File: config.mk
export PLATFORM = ihp-sg13g2
export DESIGN_NAME = uart_fifo_core
export DESIGN_NICKNAME = d
export VERILOG_FILES = /design/src/rtl/uart_fifo_core.sv
export SDC_FILE = /design/constraint.sdc
export NUM_CORES = 1
export LEC_CHECK = 0
export BUFFER_PORTS_ARGS = -buffer_cell sg13g2_buf_2
export CAP_MARGIN = 20
export CORE_ASPECT_RATIO = 2
export CORE_MARGIN = 25
export CORE_UTILIZATION = 45
export DETAILED_ROUTE_END_ITERATION = 10
export RECOVER_POWER = 100
export SETUP_SLACK_MARGIN = 0.3
export SYNTH_ARGS = -nofsm -noshare
export SYNTH_HDL_FRONTEND = slang
export SYNTH_SLANG_ARGS = --single-unit
File: constraint.sdc
create_clock -name clk_clk -period 3.65 [get_ports clk_clk]
set_input_delay 0.365 -clock clk_clk [delete_from_list [all_inputs] [get_ports clk_clk]]
set_output_delay 0.365 -clock clk_clk [all_outputs]
set_load 0.02 [all_outputs]
File: src/rtl/uart_fifo_core.sv
// Avalon-MM UART slave: TX/RX FIFOs, 16x oversampled receiver, optional parity,
// one or two stop bits, sticky error flags and a maskable level interrupt.
module uart_fifo_core #(
  parameter int unsigned DATA_BITS     = 8,
  parameter int unsigned FIFO_DEPTH    = 16,
  parameter int unsigned DIVISOR_RESET = 26
) (
  input  logic        clk_clk,
  input  logic        reset_reset,
  input  logic        uart_rxd,
  output logic        uart_txd,
  output logic        irq,
  input  logic [2:0]  s1_address,
  input  logic        s1_chipselect,
  input  logic        s1_read_n,
  input  logic        s1_write_n,
  input  logic [15:0] s1_writedata,
  output logic [15:0] s1_readdata
);

  localparam int unsigned PtrW = (FIFO_DEPTH > 1) ? $clog2(FIFO_DEPTH) : 1;
  localparam int unsigned CntW = $clog2(FIFO_DEPTH + 1);
  localparam logic [CntW-1:0] FullCnt = CntW'(FIFO_DEPTH);
  localparam logic [3:0] LastBit = 4'(DATA_BITS - 1);

  typedef enum logic [2:0] {TxIdle, TxStart, TxData, TxParity, TxStop} tx_state_e;
  typedef enum logic [2:0] {RxIdle, RxStart, RxData, RxParity, RxStop, RxWaitHigh} rx_state_e;

  // Bus decode
  logic rd_stb, wr_stb, rd_en;
  assign rd_stb = s1_chipselect & ~s1_read_n;
  assign wr_stb = s1_chipselect & ~s1_write_n;
  assign rd_en  = rd_stb & ~wr_stb;

  logic div_wr, ctrl_wr, stat_wr, tx_wr_req;
  assign div_wr    = wr_stb && (s1_address == 3'd4);
  assign ctrl_wr   = wr_stb && (s1_address == 3'd3);
  assign stat_wr   = wr_stb && (s1_address == 3'd2);
  assign tx_wr_req = wr_stb && (s1_address == 3'd1);

  logic [5:0]  ctrl_q;
  logic [15:0] div_q;
  logic [3:0]  flags_q, flags_d, flag_set, flag_clr;
  logic        irq_q;
  logic [15:0] rdata_q, rd_mux;

  // Baud tick generator
  logic [15:0] bcnt_q;
  logic        tick;
  assign tick = (bcnt_q == div_q);

  always_ff @(posedge clk_clk or posedge reset_reset) begin
    if (reset_reset) begin
      bcnt_q <= '0;
    end else if (div_wr || tick) begin
      bcnt_q <= '0;
    end else begin
      bcnt_q <= bcnt_q + 16'd1;
    end
  end

  // TX FIFO
  logic [DATA_BITS-1:0] tx_mem [FIFO_DEPTH];
  logic [PtrW-1:0]      tx_wr_q, tx_rd_q;
  logic [CntW-1:0]      tx_cnt_q;
  logic                 tx_push, tx_pop, tx_empty, tx_full, tx_idle;
  logic [DATA_BITS-1:0] tx_head;

  assign tx_empty = (tx_cnt_q == '0);
  assign tx_full  = (tx_cnt_q == FullCnt);
  assign tx_push  = tx_wr_req && !tx_full;
  assign tx_head  = tx_mem[tx_rd_q];

  always_ff @(posedge clk_clk) begin
    if (tx_push) tx_mem[tx_wr_q] <= s1_writedata[DATA_BITS-1:0];
  end

  always_ff @(posedge clk_clk or posedge reset_reset) begin
    if (reset_reset) begin
      tx_wr_q  <= '0;
      tx_rd_q  <= '0;
      tx_cnt_q <= '0;
    end else begin
      if (tx_push) tx_wr_q <= tx_wr_q + PtrW'(1);
      if (tx_pop)  tx_rd_q <= tx_rd_q + PtrW'(1);
      case ({tx_push, tx_pop})
        2'b10:   tx_cnt_q <= tx_cnt_q + CntW'(1);
        2'b01:   tx_cnt_q <= tx_cnt_q - CntW'(1);
        default: tx_cnt_q <= tx_cnt_q;
      endcase
    end
  end

  // TX state machine; frames start on a tick so every bit is exactly 16 ticks
  tx_state_e            tx_state_q;
  logic [3:0]           tx_sub_q, tx_bit_q;
  logic [DATA_BITS-1:0] tx_shift_q;
  logic                 tx_par_q, tx_par_en_q, tx_two_stop_q, txd_q;
  logic                 tx_bit_end, tx_stop_done, tx_line;

  assign tx_bit_end   = tick && (tx_sub_q == 4'd15);
  assign tx_stop_done = (tx_state_q == TxStop) && tx_bit_end &&
                        (!tx_two_stop_q || (tx_bit_q != 4'd0));
  assign tx_pop       = !tx_empty && (((tx_state_q == TxIdle) && tick) || tx_stop_done);
  assign tx_idle      = tx_empty && (tx_state_q == TxIdle);

  always_comb begin
    tx_line = 1'b1;
    case (tx_state_q)
      TxStart:  tx_line = 1'b0;
      TxData:   tx_line = tx_shift_q[0];
      TxParity: tx_line = tx_par_q;
      default:  tx_line = 1'b1;
    endcase
  end

  always_ff @(posedge clk_clk or posedge reset_reset) begin
    if (reset_reset) begin
      tx_state_q    <= TxIdle;
      tx_sub_q      <= '0;
      tx_bit_q      <= '0;
      tx_shift_q    <= '0;
      tx_par_q      <= 1'b0;
      tx_par_en_q   <= 1'b0;
      tx_two_stop_q <= 1'b0;
      txd_q         <= 1'b1;
    end else begin
      txd_q <= tx_line;
      if (tick) tx_sub_q <= tx_sub_q + 4'd1;
      if (tx_pop) begin
        tx_state_q    <= TxStart;
        tx_sub_q      <= '0;
        tx_bit_q      <= '0;
        tx_shift_q    <= tx_head;
        tx_par_q      <= (^tx_head) ^ ctrl_q[4];
        tx_par_en_q   <= ctrl_q[3];
        tx_two_stop_q <= ctrl_q[5];
      end else if (tx_bit_end) begin
        unique case (tx_state_q)
          TxStart: begin
            tx_state_q <= TxData;
            tx_bit_q   <= '0;
          end
          TxData: begin
            tx_shift_q <= tx_shift_q >> 1;
            if (tx_bit_q == LastBit) begin
              tx_state_q <= tx_par_en_q ? TxParity : TxStop;
              tx_bit_q   <= '0;
            end else begin
              tx_bit_q <= tx_bit_q + 4'd1;
            end
          end
          TxParity: begin
            tx_state_q <= TxStop;
            tx_bit_q   <= '0;
          end
          TxStop: begin
            if (tx_stop_done) tx_state_q <= TxIdle;
            else              tx_bit_q   <= 4'd1;
          end
          default: tx_state_q <= TxIdle;
        endcase
      end
    end
  end

  assign uart_txd = txd_q;

  // RX synchroniser and state machine
  logic                 rx_s1_q, rx_s2_q, rx_prev_q;
  rx_state_e            rx_state_q;
  logic [3:0]           rx_sub_q, rx_bit_q;
  logic [DATA_BITS-1:0] rx_shift_q;
  logic                 rx_par_en_q, rx_par_odd_q, rx_par_bad_q;
  logic                 rx_sample, rx_push_req, rx_frm_set;

  assign rx_sample   = tick && ((rx_state_q == RxStart) ? (rx_sub_q == 4'd7)
                                                        : (rx_sub_q == 4'd15));
  assign rx_push_req = (rx_state_q == RxStop) && rx_sample && rx_s2_q;
  assign rx_frm_set  = (rx_state_q == RxStop) && rx_sample && !rx_s2_q;

  always_ff @(posedge clk_clk or posedge reset_reset) begin
    if (reset_reset) begin
      rx_s1_q      <= 1'b1;
      rx_s2_q      <= 1'b1;
      rx_prev_q    <= 1'b1;
      rx_state_q   <= RxIdle;
      rx_sub_q     <= '0;
      rx_bit_q     <= '0;
      rx_shift_q   <= '0;
      rx_par_en_q  <= 1'b0;
      rx_par_odd_q <= 1'b0;
      rx_par_bad_q <= 1'b0;
    end else begin
      rx_s1_q   <= uart_rxd;
      rx_s2_q   <= rx_s1_q;
      rx_prev_q <= rx_s2_q;
      if (tick) rx_sub_q <= rx_sub_q + 4'd1;
      unique case (rx_state_q)
        RxIdle: begin
          if (rx_prev_q && !rx_s2_q) begin
            rx_state_q   <= RxStart;
            rx_sub_q     <= '0;
            rx_par_en_q  <= ctrl_q[3];
            rx_par_odd_q <= ctrl_q[4];
            rx_par_bad_q <= 1'b0;
          end
        end
        RxStart: begin
          if (rx_sample) begin
            if (rx_s2_q) begin
              rx_state_q <= RxIdle;
            end else begin
              rx_state_q <= RxData;
              rx_sub_q   <= '0;
              rx_bit_q   <= '0;
            end
          end
        end
        RxData: begin
          if (rx_sample) begin
            rx_shift_q <= {rx_s2_q, rx_shift_q[DATA_BITS-1:1]};
            if (rx_bit_q == LastBit) rx_state_q <= rx_par_en_q ? RxParity : RxStop;
            else                     rx_bit_q   <= rx_bit_q + 4'd1;
          end
        end
        RxParity: begin
          if (rx_sample) begin
            rx_par_bad_q <= rx_s2_q ^ (^rx_shift_q) ^ rx_par_odd_q;
            rx_state_q   <= RxStop;
          end
        end
        RxStop: begin
          if (rx_sample) rx_state_q <= rx_s2_q ? RxIdle : RxWaitHigh;
        end
        RxWaitHigh: begin
          if (rx_s2_q) rx_state_q <= RxIdle;
        end
        default: rx_state_q <= RxIdle;
      endcase
    end
  end

  // RX FIFO; a pop in the completing cycle frees room for the new character
  logic [DATA_BITS-1:0] rx_mem [FIFO_DEPTH];
  logic [PtrW-1:0]      rx_wr_q, rx_rd_q;
  logic [CntW-1:0]      rx_cnt_q;
  logic                 rx_push, rx_pop, rx_avail, rx_full;
  logic [DATA_BITS-1:0] rx_head;

  assign rx_avail = (rx_cnt_q != '0);
  assign rx_full  = (rx_cnt_q == FullCnt);
  assign rx_pop   = rd_en && (s1_address == 3'd0) && rx_avail;
  assign rx_push  = rx_push_req && (!rx_full || rx_pop);
  assign rx_head  = rx_mem[rx_rd_q];

  always_ff @(posedge clk_clk) begin
    if (rx_push) rx_mem[rx_wr_q] <= rx_shift_q;
  end

  always_ff @(posedge clk_clk or posedge reset_reset) begin
    if (reset_reset) begin
      rx_wr_q  <= '0;
      rx_rd_q  <= '0;
      rx_cnt_q <= '0;
    end else begin
      if (rx_push) rx_wr_q <= rx_wr_q + PtrW'(1);
      if (rx_pop)  rx_rd_q <= rx_rd_q + PtrW'(1);
      case ({rx_push, rx_pop})
        2'b10:   rx_cnt_q <= rx_cnt_q + CntW'(1);
        2'b01:   rx_cnt_q <= rx_cnt_q - CntW'(1);
        default: rx_cnt_q <= rx_cnt_q;
      endcase
    end
  end

  // Sticky flags {tx_ovf, par_err, frm_err, rx_ovr}; set beats write-1-to-clear
  always_comb begin
    flag_set = {tx_wr_req && tx_full, rx_push_req && rx_par_bad_q, rx_frm_set,
                rx_push_req && rx_full && !rx_pop};
    flag_clr = stat_wr ? s1_writedata[7:4] : 4'd0;
    flags_d  = (flags_q & ~flag_clr) | flag_set;
  end

  always_comb begin
    rd_mux = '0;
    case (s1_address)
      3'd0: if (rx_avail) rd_mux = 16'h8000 | 16'(rx_head);
      3'd2: rd_mux = {8'd0, flags_q, tx_idle, tx_empty, tx_full, rx_avail};
      3'd3: rd_mux = {10'd0, ctrl_q};
      3'd4: rd_mux = div_q;
      3'd5: rd_mux = {8'(tx_cnt_q), 8'(rx_cnt_q)};
      default: rd_mux = '0;
    endcase
  end

  always_ff @(posedge clk_clk or posedge reset_reset) begin
    if (reset_reset) begin
      ctrl_q  <= '0;
      div_q   <= 16'(DIVISOR_RESET);
      flags_q <= '0;
      irq_q   <= 1'b0;
      rdata_q <= '0;
    end else begin
      if (ctrl_wr) ctrl_q <= s1_writedata[5:0];
      if (div_wr)  div_q  <= s1_writedata;
      flags_q <= flags_d;
      irq_q   <= (ctrl_q[0] & rx_avail) | (ctrl_q[1] & tx_empty) | (ctrl_q[2] & (|flags_q));
      if (rd_stb) rdata_q <= wr_stb ? 16'd0 : rd_mux;
    end
  end

  assign irq         = irq_q;
  assign s1_readdata = rdata_q;

endmodule

=== After elaboration in Yosys (flattened, before gate mapping) ===
Memory sizes are Yosys's and may differ from the RTL's.
Index checks and enable logic that the tools add are counted.

* Flip-flop bits (word level): 133
* Bits in writable memories: 256
* Input bits: 25
* Output and inout port bits: 18
* Logic and storage cells: 212
* Memories kept: 2

{| class="wikitable"
|+ Memory list
! memory !! depth !! bits a word !! rd ports !! clocked after Yosys merged registers in !! write ports !! RTL line !! text
|-
| rx_mem || 16 || 8 || 1 || 0 || 1 || 245 || <nowiki>logic [DATA_BITS-1:0] rx_mem [FIFO_DEPTH];</nowiki>
|-
| tx_mem || 16 || 8 || 1 || 0 || 1 || 63 || <nowiki>logic [DATA_BITS-1:0] tx_mem [FIFO_DEPTH];</nowiki>
|}

* Add/sub/neg operators: 13
* Equal/unequal tests: 38
* Multiplexer cells: 53
* Bitwise gates (word level): 17
* Reduce and logical (&&, ||, !) cells: 59

{| class="wikitable"
|+ Operator list
! operator !! count
|-
| $pmux W16 S5 || 1
|-
| $mux W4 || 15
|-
| $mux W16 || 3
|-
| $mux W3 || 14
|-
| $add A4 B1 Y4 const B || 8
|-
| $mux W8 || 3
|-
| $logic_and A1 B1 Y1 || 23
|-
| $pmux W5 S2 || 2
|-
| $eq A3 B2 Y1 const B || 6
|-
| $ne A2 B2 Y1 const B || 9
|-
| $pmux W3 S6 || 1
|-
| $add A16 B1 Y16 const B || 1
|-
| $eq A16 B16 Y1 || 1
|-
| $pmux W4 S2 || 2
|-
| $reduce_xor A8 Y1 || 2
|-
| $eq A3 B3 Y1 const B || 5
|-
| $reduce_bool A2 Y1 || 7
|-
| $eq A4 B3 Y1 const B || 3
|-
| $pmux W3 S4 || 1
|-
| $pmux W4 S3 || 1
|-
| $add A5 B1 Y5 const B || 2
|-
| $eq A5 B5 Y1 const B || 2
|-
| $sub A5 B1 Y5 const B || 2
|-
| $eq A3 B1 Y1 const B || 3
|-
| 27 further kinds || 63
|}

=== Longest topological paths before layout ===
Gate-level depths: netlist of the first run.

* Depth in word-level cells: 10
* Mapped depth: 14
* Mapped depth without buffers: 8

=== Worst setup path before layout of the first run ===
Ideal clock, no wire load.

* Path type: in2reg
* Start: input port s1_address[0]
* End: memory rx_mem[13][1]
* Library setup time: 0.122 ns
* Arrival: 1.763 ns
* Path slack: 1.764 ns
* Stages on the path: 14
* Path buffers: 6
* Path through: buf_4 > or3_1 > a21oi_1 > buf_4 > nor2b_1 > buf_4 > or2_1 > buf_1 > nand3_1 > buf_2 > nand2b_2 > nor2_1 > buf_4 > mux2_1

* Longest elaborated chain between the ends: 7

{| class="wikitable"
|+ Ends and longest elaborated chain
! item !! RTL line !! text
|-
| from (decl) || 13 || <nowiki>input logic [2:0] s1_address,</nowiki>
|-
| $logic_not A3 Y1 || 253 || <nowiki>assign rx_pop = rd_en && (s1_address == 3'd0) && rx_avail;</nowiki>
|-
| $logic_and A1 B1 Y1 (2 in a row) || 253 ||
|-
| $logic_or A1 B1 Y1 || 254 || <nowiki>assign rx_push = rx_push_req && (!rx_full || rx_pop);</nowiki>
|-
| $logic_and A1 B1 Y1 || 254 ||
|-
| $mux W1 || 258 || <nowiki>if (rx_push) rx_mem[rx_wr_q] <= rx_shift_q;</nowiki>
|-
| $mux W1 (not written as such) || 258 ||
|-
| to (decl) || 245 ||
|}

Every way passes these cells.

=== Worst setup path after layout of the first run ===
* Start: register bcnt_q[13]
* End: memory rx_mem[15][6]

* Longest elaborated chain between the ends: 7

{| class="wikitable"
|+ Ends and longest elaborated chain
! item !! RTL line !! text
|-
| from (decl) || 48 || <nowiki>logic [15:0] bcnt_q;</nowiki>
|-
| from (signal assigned) || 58 || <nowiki>bcnt_q <= bcnt_q + 16'd1;</nowiki>
|-
| $eq A16 B16 Y1 || 50 || <nowiki>assign tick = (bcnt_q == div_q);</nowiki>
|-
| $logic_and A1 B1 Y1 || 177 || <nowiki>assign rx_sample = tick && ((rx_state_q == RxStart) ? (rx_sub_q == 4'd7)</nowiki>
|-
| $logic_and A1 B1 Y1 (2 in a row) || 179 || <nowiki>assign rx_push_req = (rx_state_q == RxStop) && rx_sample && rx_s2_q;</nowiki>
|-
| $logic_and A1 B1 Y1 || 254 ||
|-
| $mux W1 || 258 ||
|-
| $mux W1 (not written as such) || 258 ||
|}

Every way passes these cells.

==> results_dict.tcl, run 1 <==
set metrics [dict create \
    end_kind "flop" \
    fp.dieH_um 437.2 \
    io_pins 43 \
    synth_area_um2 33730 \
    vias 11640 \
    r2r-end "rx_mem[15][6]" \
    cts_setup_buffers 0 \
    syn_area_per_cell_um2 23.28 \
    antenna_found_initial 1 \
    port_buffers 42 \
    cts_buffers 58 \
    syn_inst 1449 \
    hp-class "primary input to flop" \
    maxCapViolations 0 \
    crit_type "flop to flop" \
    clock.fmax_mhz 363.4 \
    synth_cell_type_count 35 \
    cts_root_buffer "buf_16" \
    finalSetupViolations 0 \
    clk_path_buf_depth 3 \
    routedWlPerCell_um 36.22 \
    crit_required_ns 3.82 \
    finalHoldViolCount 0 \
    total_power_w 0.01141 \
    rr_startpoint "bcnt_q[13]" \
    drt-total-wl_um 63600 \
    ant_nets 0 \
    grt_pass1_wl_um 94490 \
    ys_ff_latch 389 \
    grt_overflow 0 \
    drive_gt1_share_pct 5.011 \
    p_per_area_nw_per_um2 298.6 \
    cpMaxStageDelayCell "nand3_1" \
    grt_max_degree 9 \
    cp_cell_sequence "xor2_1, nor4_1, nand4_1, nor4_1, nand3_1, nor2_1, nand3_1, mux2_1" \
    cts.repair.resized 0 \
    crit_path_max_fanout 8 \
    cts_tree "built" \
    outcome "completed" \
    worstSetupStartpointType "flop" \
    drcViolationCount 0 \
    core.rowCount 102 \
    ff2ff_path_depth 8 \
    dp_hpwl_um 49470 \
    relSlewSlack_pct 66.08 \
    wl_metal4_um 2462 \
    finalHoldWorstSlack_ns 0.1915 \
    timing.final.crit_period_ns 2.752 \
    skew_ns 0.008714 \
    antenna_cells 0 \
    cts_htree_levels 3 \
    vias_per_cell 6.630 \
    gp_congestion 0.4975 \
    metal2_length_um 39280 \
    tap_cells 0 \
    cts.sinks 389 \
    drv_fanout 0 \
    worstSetupStartpoint "bcnt_q[13]" \
    chipWidth_um 243.6 \
    grt_setup_unrepaired "no" \
    irDropWorstVdd_v 0.005342 \
    power_leakage_nw 2505 \
    slew_violations 0 \
    cpPeakStageDelay_ns 0.54 \
    wl_metal3_um 21830 \
    yosysSeqAreaShare_pct 56.50 \
    clk_pin_slew_ns 0.02 \
    setup_tns_ns 0 \
    synth_warnings 1 \
    first_pass_iters 4 \
    grt_pass1_vias 11930 \
    grtUsageTotal_pct 7.961 \
    r2r_slack_ns 0.90 \
    start_util_pct 45.34 \
    tightest_slew_ns 0.8505 \
    core-area_um2 74400 \
    nets 1775 \
    dieArea_um2 106500 \
    clock_latency_ns 0.29 \
    detail_route.iter0.violations 800 \
    areaGrowthSynthToFinish_pct 13.24 \
    crit_arrival_ns 2.92 \
    crit_end "rx_mem[15][6]" \
    hold_start "uart_rxd" \
    period_share_pct 75.40 \
    cts.hold.buffers_added 0 \
]
## power by group
| part | internal, W | switching, W |
|---|---|---|
| clock | 0.00260 | 0.00130 |
| sequential | 0.00624 | 0.000212 |
| combinational | 0.000593 | 0.000452 |
| total | 0.00944 | 0.00197 |
## flip-flops by register name (all words and copies together), names as in the netlist, 5 cells and up
| signal | flops |
|---|---|
| rx_shift_q | 8 |
| s1_readdata | 16 |
| rx_mem | 128 |
| bcnt_q | 16 |
| rx_cnt_q | 5 |
| tx_cnt_q | 5 |
| tx_shift_q | 8 |
| div_q | 16 |
| tx_mem | 128 |
| ctrl_q | 6 |
## cell families (layout without fill, tap and decap cells)
kind of cell           count (synthesis)  count (layout)  synth area share, %
flip-flops                           389             389                56.50
AND/OR/NAND/NOR                      285             285                7.208
XOR/XNOR                              84              84                3.615
multiplexers                         367             367                24.24
AO/OA/AOI/OAI                        120             120                3.483
buffers and inverters                203             255                4.938
other                                  1             256              0.02152
## worst min-delay path by stage
stage | to | depth (start not counted)
floorplan | rx_s2_q | 0
global placement | rx_s2_q | 0
detailed placement | rx_s2_q | 0
CTS | rx_s1_q | 2
global route | rx_s1_q | 2
finish | rx_s1_q | 2
## through the flow
| step | utilization, % | area, um2 | setup slack, ns | std cells |
|---|---|---|---|---|
| after floorplan | - | 35580 | 0.8047 | 1704 |
| after global placement | 47.46 | 35310 | 1.069 | 1690 |
| after detailed placement | 47.46 | 35310 | 1.022 | 1690 |
| after CTS | 51.45 | 38280 | 1.015 | 1756 |
| after global routing | 51.34 | 38200 | 0.5754 | 1756 |
| final | 51.34 | 38200 | 0.8980 | 1756 |
## metal layers
| metal | vias up | part of all wire [%] | global-route usage, % |
|---|---|---|---|
| Metal2 | 5578 | 62 | 23.36 |
| Metal5 | - | 0.057 | 0 |
| Metal3 | 263 | 34 | 9.684 |
| Metal1 | 5796 | - | - |
| Metal4 | 6 | 3.9 | 0.1781 |
## critical path, delay by kind of cell, from the launching register on
family / cells / cell delay (ns)
and+or+nand+nor: 6 / 2.06
muxes: 1 / 0.24
DFF: 1 / 0.21
xor gates and xnor gates: 1 / 0.11
## layout by cell type (no fill, tap or decap), types with 25 or more instances in the layout
cell,instances
inv_1,33
nor2_1,77
buf_16,65
nand2_1,89
mux4_1,76
dfrbpq_1,389
xnor2_1,50
a21oi_1,31
o21ai_1,55
tiehi,256
mux2_1,291
nand3_1,25
a22oi_1,26
xor2_1,34
buf_1,134
## final cells by class
type | instances | area (um2)
fillers | 3913 | 36200
flip-flops and latches | 389 | 19060
multi-input cells | 856 | 12960
clock buffers | 66 | 2972
tie cells | 256 | 1858
repair buffers | 156 | 1172
inverters | 33 | 179.6
## synthesized netlist by cell type, drive strengths merged
cell,number,share of area [%]
o21ai,55,1.5
nand3b,9,0.34
a221oi,6,0.26
a21oi,31,0.83
tiehi,1,0.022
a21o,2,0.075
xor2,34,1.5
and2,5,0.13
xnor2,50,2.2
nor4,13,0.48
or4,1,0.043
or2,2,0.054
mux2,291,16
nand2b,17,0.47
mux4,76,8.6
nor3,13,0.37
or3,3,0.11
and3,1,0.038
inv,33,0.53
nand4,10,0.32
nand3,25,0.67
and4,2,0.086
nor2,77,1.7
dfrbpq,389,56
nor2b,18,0.48
a22oi,26,0.84
nand2,89,1.9
buf,170,4.4
(Power assumes the default switching activity.)
==> run 2, diff against run 1 <==
Settings changed: ABC_AREA set to 1, PLACE_DENSITY set to 0.65.
Clock period 3.65 ns to 2.4 ns, I/O delays scaled along.
==> results_dict.tcl, run 2 <==
set metrics [dict create \
    outcome "completed" \
    end_kind "flop" \
    cpPeakStageDelay_ns 0.28 \
    vias_per_cell 6.237 \
    drive_gt1_share_pct 8.972 \
    cts_buffers 58 \
    start_util_pct 45.43 \
    cts_tree "built" \
    yosysSeqAreaShare_pct 54.09 \
    detail_route.iter0.violations 1188 \
    fp.dieH_um 445.7 \
    dieArea_um2 110500 \
    core.rowCount 104 \
    first_pass_iters 5 \
    netlist_top_cells_area "dfrbpq_1, nand2_1, o21ai_1, nand3_1, a21oi_1" \
    worst_path_most_repeated_cell "buf_1" \
    clk_path_buf_depth 3 \
    p_per_area_nw_per_um2 444.1 \
    worstSetupStartpointType "flop" \
    routedWlPerCell_um 28.48 \
    cts.hold.buffers_added 0 \
    hp-class "primary input to flop" \
    clock.fmax_mhz 462.8 \
    finalCoreUtilization_pct 53.28 \
    core-area_um2 77550 \
    clk_pin_slew_ns 0.03 \
    ant_nets 0 \
    cp_top_family "simple AND/OR/NAND/NOR gates" \
    largest_registers "rx_mem x128, tx_mem x128" \
    maxCapViolations 0 \
    crit_path_max_fanout 4 \
    irDropWorstVdd_v 0.006218 \
    synthFlopType "dfrbpq_1" \
    drcViolationCount 0 \
    cts.sinks 389 \
    fin_cells 2675 \
    crit_required_ns 2.56 \
    r2r_slack_ns 0.24 \
    finalSetupViolations 0 \
    synth_warnings 1 \
    power_leakage_nw 2498 \
    drt-total-wl_um 76200 \
    ys_ff_latch 389 \
    grtUsageTotal_pct 8.855 \
    clock_latency_ns 0.29 \
    cts_htree_levels 3 \
    areaGrowthSynthToFinish_pct 17.28 \
    synth_common_cells "nand2_1, dfrbpq_1, o21ai_1" \
    dp_cells 2531 \
    period_share_pct 90.03 \
    cp_cell_sequence "xnor2_1, buf_1, nand2_2, inv_1, nand2_2, nor2_2, nand3_1, nor3_1, buf_1, nand2_1, o21ai_1, buf_1, nand2_1, nor2b_1, xnor2_1, nor2_1" \
    cpMaxStageDelayCell "nor3_1" \
    crit_arrival_ns 2.32 \
    nets 2694 \
    syn_inst 2211 \
    vias 16690 \
    yosysMostFrequentCell "nand2_1" \
    antenna_found_initial 1 \
    path_buf_inv 4 \
    synth_top_area_share_pct 54.09 \
    fillers 4322 \
    tightest_slew_ns 0.5444 \
    antenna_cells 0 \
    grt_pass1_wl_um 112600 \
    synth_cell_type_count 36 \
    chipWidth_um 247.9 \
    synth_area_um2 35240 \
    total_power_w 0.01835 \
    dp_hpwl_um 59370 \
    timing.final.crit_period_ns 2.161 \
    grt_max_degree 9 \
    tap_cells 0 \
    setup_tns_ns 0 \
    finalHoldViolCount 0 \
    slew_violations 0 \
    grt_pass1_vias 15590 \
    grt_setup_unrepaired "yes" \
    crit_type "flop to flop" \
    final_cell_mix "nand2_1, dfrbpq_1, o21ai_1" \
    cts_root_buffer "buf_16" \
    drv_fanout 0 \
    syn_area_per_cell_um2 15.94 \
    grt_overflow 0 \
    synth_area_leader_cell "dfrbpq_1" \
    relSlewSlack_pct 78.29 \
    gp_congestion 0.5268 \
    io_pins 43 \
    port_buffers 42 \
    skew_ns 0.01157 \
]
run 2: final cells by class:
class | instances | area [um2] | area share (%)
repair buffers | 337 | 3204 | 7.754
tie cells | 256 | 1858 | 4.496
flip-flops and latches | 389 | 19070 | 46.15
inverters | 144 | 800.2 | 1.936
clock buffers | 66 | 2972 | 7.192
multi-input cells | 1483 | 13420 | 32.47
run 2: power by group:
group          switching [W]  internal (W)  total, W
Clock                0.00200       0.00396   0.00596
Combinational        0.00148      0.000836   0.00232
Sequential          0.000380       0.00969    0.0101
Total                0.00386        0.0145    0.0184
run 2: per-stage QoR:
step | setup WS (ns) | hold WS, ns | instance area, um2
floorplan | 0.7237 | 0.1836 | 37090
finish | 0.2392 | 0.09124 | 41320
detailed placement | 0.08096 | 0.1905 | 37070
global placement | 0.03913 | 0.1856 | 37070
global route | 0.04435 | 0.05099 | 41320
CTS | 0.2689 | 0.03423 | 40240
run 2: worst register-to-register path, stage by stage, from the launching register on:
cell	delay (ns)
dfrbpq_1	0.22
xnor2_1	0.13
buf_1	0.12
nand2_2	0.06
inv_1	0.06
nand2_2	0.05
nor2_2	0.06
nand3_1	0.11
nor3_1	0.28
buf_1	0.16
nand2_1	0.10
o21ai_1	0.15
buf_1	0.11
nand2_1	0.11
nor2b_1	0.14
xnor2_1	0.12
nor2_1	0.05
run 2: cells by family (layout without fill, tap and decap cells):
logic type	Yosys count	count (layout)	synth area share [%]
flops	389	389	54.09
xor+xnor	60	60	2.472
compound gates	497	497	13.32
buf+inv	338	547	8.178
simple gates	914	914	21.30
mux	12	12	0.6179
other cells	1	256	0.02060
run 2: timing repair:
item | in CTS | in global routing
gates resized for setup | 12 | 129
setup endpoints to repair | 105 | 148
pin swaps | 7 | 25
setup buffers | 16 | 62
run 2: final timing paths:
path | startpoint | endpoint | depth (start not counted)
worst max-delay path | bcnt_q[7] | rx_bit_q[1] | 16
worst min-delay path | uart_rxd | rx_s1_q | 2
worst max register to register | bcnt_q[7] | rx_bit_q[1] | 16
worst min register to register | rx_s1_q | rx_s2_q | 0
max in group asynchronous | reset_reset | s1_readdata[14] | 5
min in group asynchronous | reset_reset | rx_par_en_q | 2
run 2: per-layer routing:
| layer | vias up | global-route usage [%] | wire length, um |
|---|---|---|---|
| Metal2 | 7721 | 26.12 | 44820 |
| Metal5 | - | 0 | 38 |
| Metal1 | 8253 | - | - |
| Metal3 | 702 | 9.820 | 23960 |
| Metal4 | 9 | 1.441 | 7378 |
==> run 3, diff against run 2 <==
Settings changed: REMOVE_ABC_BUFFERS set to 1.
==> results_dict.tcl, run 3 (synthesized netlist as in run 2, its figures left out) <==
set metrics [dict create \
    outcome "completed" \
    grt_pass1_vias 15610 \
    nets 2661 \
    wl_metal4_um 6275 \
    irDropWorstVdd_v 0.02890 \
    tightest_slew_ns 0.5709 \
    fin_cells 2642 \
    chipWidth_um 247.9 \
    finalHoldViolCount 0 \
    relSlewSlack_pct 77.23 \
    dp_hpwl_um 61190 \
    dieArea_um2 110500 \
    drive_gt1_share_pct 8.327 \
    skew_ns 0.009050 \
    worstSetupStartpointType "flop" \
    drcViolationCount 0 \
    total_power_w 0.01833 \
    timing.final.crit_period_ns 2.142 \
    first_pass_iters 5 \
    routedWlPerCell_um 29.34 \
    cts.hold.buffers_added 0 \
    multi_input_area_um2 13370 \
    end_kind "flop" \
    power_leakage_nw 2523 \
    dp_slack_ns 0.1088 \
    cts_htree_levels 3 \
    crit_path_max_fanout 8 \
    vias 16730 \
    setup_ws_ns 0.2582 \
    core-area_um2 77550 \
    clk_path_buf_depth 3 \
    cts.sinks 389 \
    antenna_found_initial 0 \
    fillers 4385 \
    grt_setup_unrepaired "yes" \
    seq_area_um2 19080 \
    metal2_length_um 46360 \
    cts_buffers 58 \
    fp.dieH_um 445.7 \
    clock_latency_ns 0.29 \
    crit_type "flop to flop" \
    grt_max_degree 9 \
    crit_arrival_ns 2.31 \
    finalHoldWorstSlack_ns 0.1478 \
    areaGrowthSynthToFinish_pct 15.25 \
    mostFrequentLayoutCell "nand2_1" \
    finalSetupViolations 0 \
    start_util_pct 45.43 \
    drv_fanout 0 \
    grt_overflow 0 \
    clk_pin_slew_ns 0.02 \
    period_share_pct 89.24 \
    cts_tree "built" \
    port_buffers 42 \
    clock.fmax_mhz 466.9 \
    grt_pass1_wl_um 114900 \
    dp_cells 2531 \
    p_per_area_nw_per_um2 451.4 \
    wl_metal3_um 24860 \
    drt-total-wl_um 77530 \
    core.rowCount 104 \
    final_cell_mix "nand2_1, dfrbpq_1, o21ai_1" \
    slew_violations 0 \
    io_pins 43 \
    crit_required_ns 2.56 \
    maxCapViolations 0 \
    vias_per_cell 6.331 \
    antenna_cells 0 \
    grtUsageTotal_pct 9.107 \
    detail_route.iter0.violations 1215 \
    tap_cells 0 \
    ant_nets 0 \
    gp_congestion 0.5251 \
    hp-class "primary input to flop" \
    cts_root_buffer "buf_16" \
    largest_registers "rx_mem x128, tx_mem x128" \
]
[run 3: cell types whose count changed in the layout (fill, tap and decap cells not counted), moves of 5 or more]
cell	previous run	this run
buf_8	36	11
nand2_1	380	405
nand2_2	44	19
buf_1	257	239
buf_2	37	45
inv_2	6	12
nor2_1	127	121
nor2_2	12	18
dfrbpq_1	380	375
dfrbpq_2	9	14
inv_1	137	132
[run 3: worst paths after layout]
kind,from,endpoint,slack [ns],cells past startpoint
worst max-delay path,bcnt_q[14],rx_mem[12][0],0.26,17
worst min-delay path,s1_writedata[12],div_q[12],0.15,2
worst max register to register,bcnt_q[14],rx_mem[12][0],0.26,17
worst min register to register,rx_s1_q,rx_s2_q,0.20,0
max in group asynchronous,reset_reset,rx_wr_q[1],1.26,5
min in group asynchronous,reset_reset,rx_par_bad_q,0.53,3
[run 3: power by group]
group / internal (W) / switching (W)
sequential: 0.00970 / 0.000371
clock: 0.00396 / 0.00197
combinational: 0.000831 / 0.00150
total: 0.0145 / 0.00384
[run 3: area by class of cell]
cell class,count,area share (%)
Multi-Input combinational cell,1483,32.92
Inverter,144,1.984
Timing Repair Buffer,304,6.215
Sequential cell,389,46.99
Tie cell,256,4.575
Clock buffer,66,7.319
[run 3: what timing repair did]
action / CTS / global route
endpoints found under the setup margin: 120 / 150
setup buffers: 7 / 38
pin swaps: 4 / 27
gates resized for setup: 11 / 60
[run 3: per-stage QoR]
step | area (um2) | setup TNS [ns] | utilization [%]
after floorplan | 35020 | -42.60 | -
after global placement | 37060 | 0 | 47.79
after detailed placement | 37060 | 0 | 47.79
after CTS | 40170 | 0 | 51.79
after global routing | 40610 | 0 | 52.36
final | 40610 | 0 | 52.36
[run 3: metal layers]
layer | part of all wire, % | track usage, % | vias to the layer above
Metal4 | 8.1 | 0.5507 | 2
Metal1 | - | - | 8184
Metal2 | 60 | 27.67 | 7795
Metal5 | 0.043 | 0 | -
Metal3 | 32 | 10.19 | 745
[run 3: critical path: stages (launching register included)]
cell	delay [ns]
dfrbpq_2	0.19
xnor2_1	0.09
buf_2	0.11
nand2_2	0.07
nor2_2	0.08
inv_2	0.04
nor2_2	0.05
nand3_1	0.16
nor3_1	0.29
nand3_1	0.19
nor2_2	0.13
nand3_1	0.10
buf_4	0.12
nor2b_2	0.08
buf_2	0.12
buf_8	0.10
nor2_2	0.03
a21oi_1	0.05
